[src/rtl/or1_serial_loader_if.sv]
// Boot-loader pin bundle: serial input and LOAD on one side, memory write port and core control on the other.
// The master modport is the loader itself; the slave modport is whatever drives RXD/LOAD and consumes the writes.
interface or1_serial_loader_if #(
    parameter int ADDR_W = 8
);
    logic              RXD;
    logic              LOAD;
    logic              WE;
    logic [ADDR_W-1:0] WADDR;
    logic [7:0]        WDATA;
    logic              CPU_RST;
    logic              DONE;
    logic              ERR;

    modport master (
        input  RXD, LOAD,
        output WE, WADDR, WDATA, CPU_RST, DONE, ERR
    );

    modport slave (
        output RXD, LOAD,
        input  WE, WADDR, WDATA, CPU_RST, DONE, ERR
    );
endinterface

[src/rtl/or1_serial_loader.sv]
// Serial boot loader: 8N1 receiver feeding a length-prefixed writer into program memory, holding the core in reset until done.
// WE follows the stop-bit sample by one cycle; DONE/CPU_RST release one cycle after the last WE. No backpressure: memory must accept every WE.
module or1_serial_loader #(
    parameter int CLKS_PER_BIT = 16,
    parameter int ADDR_W       = 8
) (
    input  logic                 CLK,
    input  logic                 RST,
    or1_serial_loader_if.master  bus
);
    localparam int TW    = (CLKS_PER_BIT > 2) ? $clog2(CLKS_PER_BIT) : 1;
    localparam int LEN_W = (ADDR_W + 1 > 8) ? ADDR_W + 1 : 8;

    typedef enum logic [2:0] {R_IDLE, R_START, R_DATA, R_STOP, R_BRK} rx_state_t;
    typedef enum logic [1:0] {L_LEN, L_DATA, L_DONE} ld_state_t;

    logic              rxd_s1_q, rxd_s1_d;
    logic              rxd_s2_q, rxd_s2_d;
    logic              rxd_s3_q, rxd_s3_d;
    rx_state_t         rx_state_q, rx_state_d;
    logic [TW-1:0]     tick_q, tick_d;
    logic [2:0]        nbit_q, nbit_d;
    logic [7:0]        shift_q, shift_d;
    ld_state_t         ld_state_q, ld_state_d;
    logic [LEN_W-1:0]  rem_q, rem_d;
    logic [ADDR_W-1:0] waddr_q, waddr_d;
    logic [7:0]        wdata_q, wdata_d;
    logic              we_q, we_d;
    logic              cpu_rst_q, cpu_rst_d;
    logic              done_q, done_d;
    logic              err_q, err_d;

    logic byte_vld;
    logic frame_err;
    logic tick_end;
    logic half_end;

    always_ff @(posedge CLK or posedge RST) begin
        if (RST) begin
            rxd_s1_q   <= 1'b1;
            rxd_s2_q   <= 1'b1;
            rxd_s3_q   <= 1'b1;
            rx_state_q <= R_IDLE;
            tick_q     <= '0;
            nbit_q     <= '0;
            shift_q    <= '0;
            ld_state_q <= L_LEN;
            rem_q      <= '0;
            waddr_q    <= '0;
            wdata_q    <= '0;
            we_q       <= 1'b0;
            cpu_rst_q  <= 1'b1;
            done_q     <= 1'b0;
            err_q      <= 1'b0;
        end else begin
            rxd_s1_q   <= rxd_s1_d;
            rxd_s2_q   <= rxd_s2_d;
            rxd_s3_q   <= rxd_s3_d;
            rx_state_q <= rx_state_d;
            tick_q     <= tick_d;
            nbit_q     <= nbit_d;
            shift_q    <= shift_d;
            ld_state_q <= ld_state_d;
            rem_q      <= rem_d;
            waddr_q    <= waddr_d;
            wdata_q    <= wdata_d;
            we_q       <= we_d;
            cpu_rst_q  <= cpu_rst_d;
            done_q     <= done_d;
            err_q      <= err_d;
        end
    end

    assign tick_end = (tick_q == TW'(CLKS_PER_BIT - 1));
    assign half_end = (tick_q == TW'(CLKS_PER_BIT / 2 - 1));

    // Receiver; rxd_s3_q is the previous synced sample, used only for start-edge detection.
    always_comb begin
        rxd_s1_d   = bus.RXD;
        rxd_s2_d   = rxd_s1_q;
        rxd_s3_d   = rxd_s2_q;
        rx_state_d = rx_state_q;
        tick_d     = tick_q;
        nbit_d     = nbit_q;
        shift_d    = shift_q;
        byte_vld   = 1'b0;
        frame_err  = 1'b0;

        case (rx_state_q)
            R_IDLE: begin
                if (rxd_s3_q && !rxd_s2_q) begin
                    rx_state_d = R_START;
                    tick_d     = '0;
                    nbit_d     = '0;
                end
            end
            R_START: begin
                if (half_end) begin
                    tick_d     = '0;
                    rx_state_d = rxd_s2_q ? R_IDLE : R_DATA;
                end else begin
                    tick_d = tick_q + TW'(1);
                end
            end
            R_DATA: begin
                if (tick_end) begin
                    tick_d  = '0;
                    shift_d = {rxd_s2_q, shift_q[7:1]};
                    nbit_d  = nbit_q + 3'd1;
                    if (nbit_q == 3'd7) begin
                        rx_state_d = R_STOP;
                    end
                end else begin
                    tick_d = tick_q + TW'(1);
                end
            end
            R_STOP: begin
                if (tick_end) begin
                    tick_d = '0;
                    if (rxd_s2_q) begin
                        byte_vld   = 1'b1;
                        rx_state_d = R_IDLE;
                    end else begin
                        frame_err  = 1'b1;
                        rx_state_d = R_BRK;
                    end
                end else begin
                    tick_d = tick_q + TW'(1);
                end
            end
            R_BRK: begin
                if (rxd_s2_q) begin
                    rx_state_d = R_IDLE;
                end
            end
            default: rx_state_d = R_IDLE;
        endcase

        if (bus.LOAD) begin
            rx_state_d = R_IDLE;
            tick_d     = '0;
            nbit_d     = '0;
        end
    end

    // Loader; the address advances the cycle after each write so WE and WADDR stay aligned.
    always_comb begin
        ld_state_d = ld_state_q;
        rem_d      = rem_q;
        waddr_d    = we_q ? waddr_q + ADDR_W'(1) : waddr_q;
        wdata_d    = wdata_q;
        we_d       = 1'b0;
        err_d      = err_q | frame_err;
        done_d     = (ld_state_q == L_DONE);
        cpu_rst_d  = (ld_state_q != L_DONE);

        case (ld_state_q)
            L_LEN: begin
                if (byte_vld) begin
                    rem_d      = (shift_q == 8'd0) ? (LEN_W'(1) << ADDR_W) : LEN_W'(shift_q);
                    waddr_d    = '0;
                    ld_state_d = L_DATA;
                end
            end
            L_DATA: begin
                if (byte_vld) begin
                    we_d    = 1'b1;
                    wdata_d = shift_q;
                    rem_d   = rem_q - LEN_W'(1);
                    if (rem_q == LEN_W'(1)) begin
                        ld_state_d = L_DONE;
                    end
                end
            end
            L_DONE: begin
            end
            default: ld_state_d = L_LEN;
        endcase

        if (bus.LOAD) begin
            ld_state_d = L_LEN;
            we_d       = 1'b0;
            waddr_d    = '0;
            err_d      = 1'b0;
            done_d     = 1'b0;
            cpu_rst_d  = 1'b1;
        end
    end

    assign bus.WE      = we_q;
    assign bus.WADDR   = waddr_q;
    assign bus.WDATA   = wdata_q;
    assign bus.CPU_RST = cpu_rst_q;
    assign bus.DONE    = done_q;
    assign bus.ERR     = err_q;
endmodule

[src/flat_wrapper.sv]
// flat-port wrapper written by rule: the top's interface ports become plain ports
module or1_serial_loader_flat 
#(
    parameter int CLKS_PER_BIT = 16,
    parameter int ADDR_W       = 8
)
  (CLK, RST, bus_RXD, bus_LOAD, bus_WE, bus_WADDR, bus_WDATA, bus_CPU_RST, bus_DONE, bus_ERR);
  or1_serial_loader_if #(.ADDR_W(ADDR_W)) bus_i ();
  input  logic CLK;
  input  logic RST;
  input wire logic [$bits(bus_i.RXD)-1:0] bus_RXD;
  input wire logic [$bits(bus_i.LOAD)-1:0] bus_LOAD;
  output wire logic [$bits(bus_i.WE)-1:0] bus_WE;
  output wire logic [$bits(bus_i.WADDR)-1:0] bus_WADDR;
  output wire logic [$bits(bus_i.WDATA)-1:0] bus_WDATA;
  output wire logic [$bits(bus_i.CPU_RST)-1:0] bus_CPU_RST;
  output wire logic [$bits(bus_i.DONE)-1:0] bus_DONE;
  output wire logic [$bits(bus_i.ERR)-1:0] bus_ERR;
  assign bus_i.RXD = bus_RXD;
  assign bus_i.LOAD = bus_LOAD;
  assign bus_WE = bus_i.WE;
  assign bus_WADDR = bus_i.WADDR;
  assign bus_WDATA = bus_i.WDATA;
  assign bus_CPU_RST = bus_i.CPU_RST;
  assign bus_DONE = bus_i.DONE;
  assign bus_ERR = bus_i.ERR;
  or1_serial_loader #(.CLKS_PER_BIT(CLKS_PER_BIT), .ADDR_W(ADDR_W)) u_core (.CLK(CLK), .RST(RST), .bus(bus_i));
endmodule
[config.mk]
export PLATFORM = asap7
export DESIGN_NAME = or1_serial_loader_flat
export DESIGN_NICKNAME = d
export VERILOG_FILES = /design/src/rtl/or1_serial_loader_if.sv /design/src/rtl/or1_serial_loader.sv /design/src/flat_wrapper.sv
export SDC_FILE = /design/constraint.sdc
export NUM_CORES = 1
export LEC_CHECK = 0
export ABC_AREA = 1
export BUFFER_PORTS_ARGS = -buffer_cell BUFx2_ASAP7_75t_R
export CORE_MARGIN = 1
export CORE_UTILIZATION = 35
export CORNER = BC
export DETAILED_ROUTE_END_ITERATION = 12
export GPL_TIMING_DRIVEN = 0
export SETUP_SLACK_MARGIN = 10.0
export SLEW_MARGIN = 20
export SYNTH_ARGS = -nofsm -noshare
export SYNTH_HDL_FRONTEND = slang
export SYNTH_SLANG_ARGS = --single-unit
[constraint.sdc]
# times in ps, capacitances in fF
create_clock -name CLK -period 190 [get_ports CLK]
set_input_delay 38 -clock CLK [delete_from_list [all_inputs] [get_ports CLK]]
set_output_delay 38 -clock CLK [all_outputs]
set_load 2 [all_outputs]
==> flow_summary.ini <==
[global_route]
grt_max_degree = 34
grt_pass1_vias = 2791
grt_pass1_wl_mm = 1.32
grt_usage_pct = 5.68
overflow = 0

[sta]
hold_viol = 0
slew_headroom_pct = 76.5
tightest_slew_ps = 75.3
period_share_pct = 97.1
fin_hold_ws_ps = 4.10
final-max-slew-violation-count = 0
rsz0062_at_grt = true
min_period_ps = 184
skew_ps = 3.76
setup_violations = 0
fmax_mhz = 5420

[die]
die_area_sq_um = 178
ios = 24
rows = 41
dieWidth_um = 13.3
core_sq_um = 125
start_util_pct = 36.0
die_h_um = 13.3

[yosys]
ys_ff_latch = 52
netlist_area_sq_um = 45.0
netlist_instances = 325
yosys_warnings = 1
synthDistinctLibCells = 33
synth_xor_area_share_pct = 3.57
yosys.area_share.simple_pct = 28.3
synth_compound_area_share_pct = 16.2
synth.yosys.seq_area_share_pct = 43.8
synthAdderAreaFrac_pct = 0
synth_comb_area_leader = simple AND/OR/NAND/NOR gates
syn-mean-instance-area_sq_um = 0.138

[cts]
cts_tree = built
clock_sinks = 52
insertion_delay_ps = 45
htreeDepth = 2
root_buffer = BUFx4
clk_pin_slew_ps = 23
cts.path.max_buffers = 2
cts-buffers-inserted = 5

[setup_path]
cp_max_fo = 5
setup.worst_path.start_class = register
worstPathRequired_ps = 222
critPathMaxStageDelay_ps = 51
end_kind = register
crit_path_cell_trace = NOR2x2 > NAND2x2 > NOR2x2 > NAND2x2 > NOR2x2 > BUFx6f > NOR2x1 > AO21x2
cp_slowest_cell = DFFASRHQNx1
arrival_ps = 217
critPathMostFrequentCell = NOR2x2
worstSetupPathType = reg2reg

[layout]
nets = 444
diodes = 0
finalInstanceArea_sq_um = 56.0
postLayoutCoreUtil_pct = 44.8
area_growth_pct = 24.4
nFillCells = 656
final_layout_size_suffix_gt1_share_pct = 30.6

[flow_run]
maxCapViolCount = 0

[pwr]
leakage_nw = 31.1
power_density_nw_per_um2 = 15000
ir_drop_uv = 6400

[place]
dpl_cell_area_sq_um = 51.5
gp_congestion = 0.516
port_buffers = 22
dp_hpwl_um = 563

[routing]
wl_m3_um = 392
routed_wl_um = 789
firstDrtPassIters = 2
drtAntennaViolNets = 0
drc = 0
m4_length_um = 47
wl_m2_um = 333
wl_per_cell_um = 1.51
drt_iter0_markers = 54
viasPerCell = 5.65
vias = 2956

[run_status]
status = complete, no violations

[worst_hold_path]
min_path_type = in2async
==> Yosys cell counts (all sizes together) <==
master	n	share of area, %
DFFASRHQN	52	44
NAND2	35	7.5
OA21	7	1.6
AO22	1	0.29
AND3	4	0.78
BUF	10	2.5
AOI21	7	1.8
NOR3	3	1.4
XOR2	7	2.5
OAI22	1	0.32
OR4	2	0.45
XNOR2	3	1.1
AND4	10	2.3
OR2	2	0.39
NOR2	56	11
OAI21	18	4.7
AOI22	1	0.32
INV	55	5.5
AO21	35	7.2
NAND3	7	2.8
AND2	8	1.6
TIEHI	1	0.097
==> state kept, by name, indices dropped and copies added (netlist names) <==
register	count
u_core.tick_q	4
u_core.rem_q	9
u_core.rx_state_q	3
u_core.shift_q	8
u_core.bus.CPU_RST	1
u_core.rxd_s2_q	1
u_core.bus.WDATA	8
u_core.bus.ERR	1
u_core.bus.DONE	1
u_core.bus.WE	1
u_core.rxd_s1_q	1
u_core.rxd_s3_q	1
u_core.bus.WADDR	8
u_core.nbit_q	3
u_core.ld_state_q	2
==> per-layer routing <==
metal / share of wire (%) / vias up / track usage, %
M3: 50 / 99 / 11.4
M6: 0 / 0 / 0
M4: 6.0 / 19 / 1.54
M5: 1.9 / 0 / 1.30
M2: 42 / 1642 / 13.5
M1: - / 1196 / -
M7: 0 / - / 0
==> what timing repair did <==
item | CTS | global route
gates cloned | 2 | 0
endpoints found under the hold margin | 1 | 1
hold buffers | 1 | 1
resized for setup | 12 | 7
endpoints found under the setup margin | 38 | 35
setup buffers | 26 | 5
pin swaps | 11 | 8
==> layout make-up <==
class / count / area, sq um / area share [%]
Inverter: 55 / 2.55 / 4.56
Sequential cell: 52 / 19.7 / 35.2
Clock buffer: 5 / 0.510 / 0.912
Multi-Input combinational cell: 208 / 22.0 / 39.4
Tie cell: 52 / 2.27 / 4.06
Timing Repair Buffer: 57 / 5.16 / 9.22
Buffer: 9 / 1.08 / 1.93
Tap cell: 82 / 2.39 / 4.27
Clock inverter: 3 / 0.262 / 0.469
==> through the flow <==
step | setup slack (ps) | TNS, ps | std cells | total power, mW
after global placement | -40.3 | -556 | 480 | 0.546
after CTS | 4.37 | 0 | 517 | 0.833
final | 5.51 | 0 | 523 | 0.837
after global routing | -0.225 | -0.225 | 523 | 0.872
after floorplan | -5.48 | -51.4 | 376 | 0.527
after detailed placement | -23.9 | -405 | 481 | 0.550
==> path summary, 6_finish.rpt <==
| path | startpoint | end | slack, ps | depth (start not counted) |
|---|---|---|---|---|
| max | u_core.tick_q[1] | u_core.rem_q[4] | 6 | 8 |
| min | RST | u_core.nbit_q[1] | 4 | 2 |
| max reg2reg | u_core.tick_q[1] | u_core.rem_q[4] | 6 | 8 |
| min reg2reg | u_core.rxd_s1_q | u_core.rxd_s2_q | 31 | 1 |
| max in group asynchronous | RST | u_core.bus.CPU_RST | 123 | 3 |
| min in group CLK | bus_LOAD | u_core.bus.WE | 6 | 2 |
==> cells by family (layout without fill, tap and decap cells) <==
family | after synthesis | count (layout)
xor gates and xnor gates | 10 | 10
DFF | 52 | 52
and+or+nand+nor | 127 | 128
other | 1 | 52
AOI/OAI and AO/OA | 70 | 70
buffers and inverters | 65 | 129
==> layout by cell type, fill, tap and decap left out, types with 10 or more instances in the layout <==
cell type	instances
AND4x1	10
AO21x1	22
AO21x2	13
BUFx2	26
BUFx3	30
DFFASRHQNx1	52
INVx1	48
NAND2x1	29
NOR2x1	51
OAI21x1	18
TIEHIx1	52
==> where the power goes <==
part | switching (mW) | leakage [nW] | internal [mW]
clock network | 0.144 | 0.576 | 0.0747
logic | 0.181 | 25.3 | 0.143
registers | 0.0204 | 5.31 | 0.274
==> worst max-delay path, delay by kind of cell (launching register included) <==
family                 cells  cell delay, ps
AO/OA/AOI/OAI              1              13
flip-flops                 1              51
buffers and inverters      1              21
AND/OR/NAND/NOR            6              84
No activity file was read; power rests on OpenSTA's default activity.
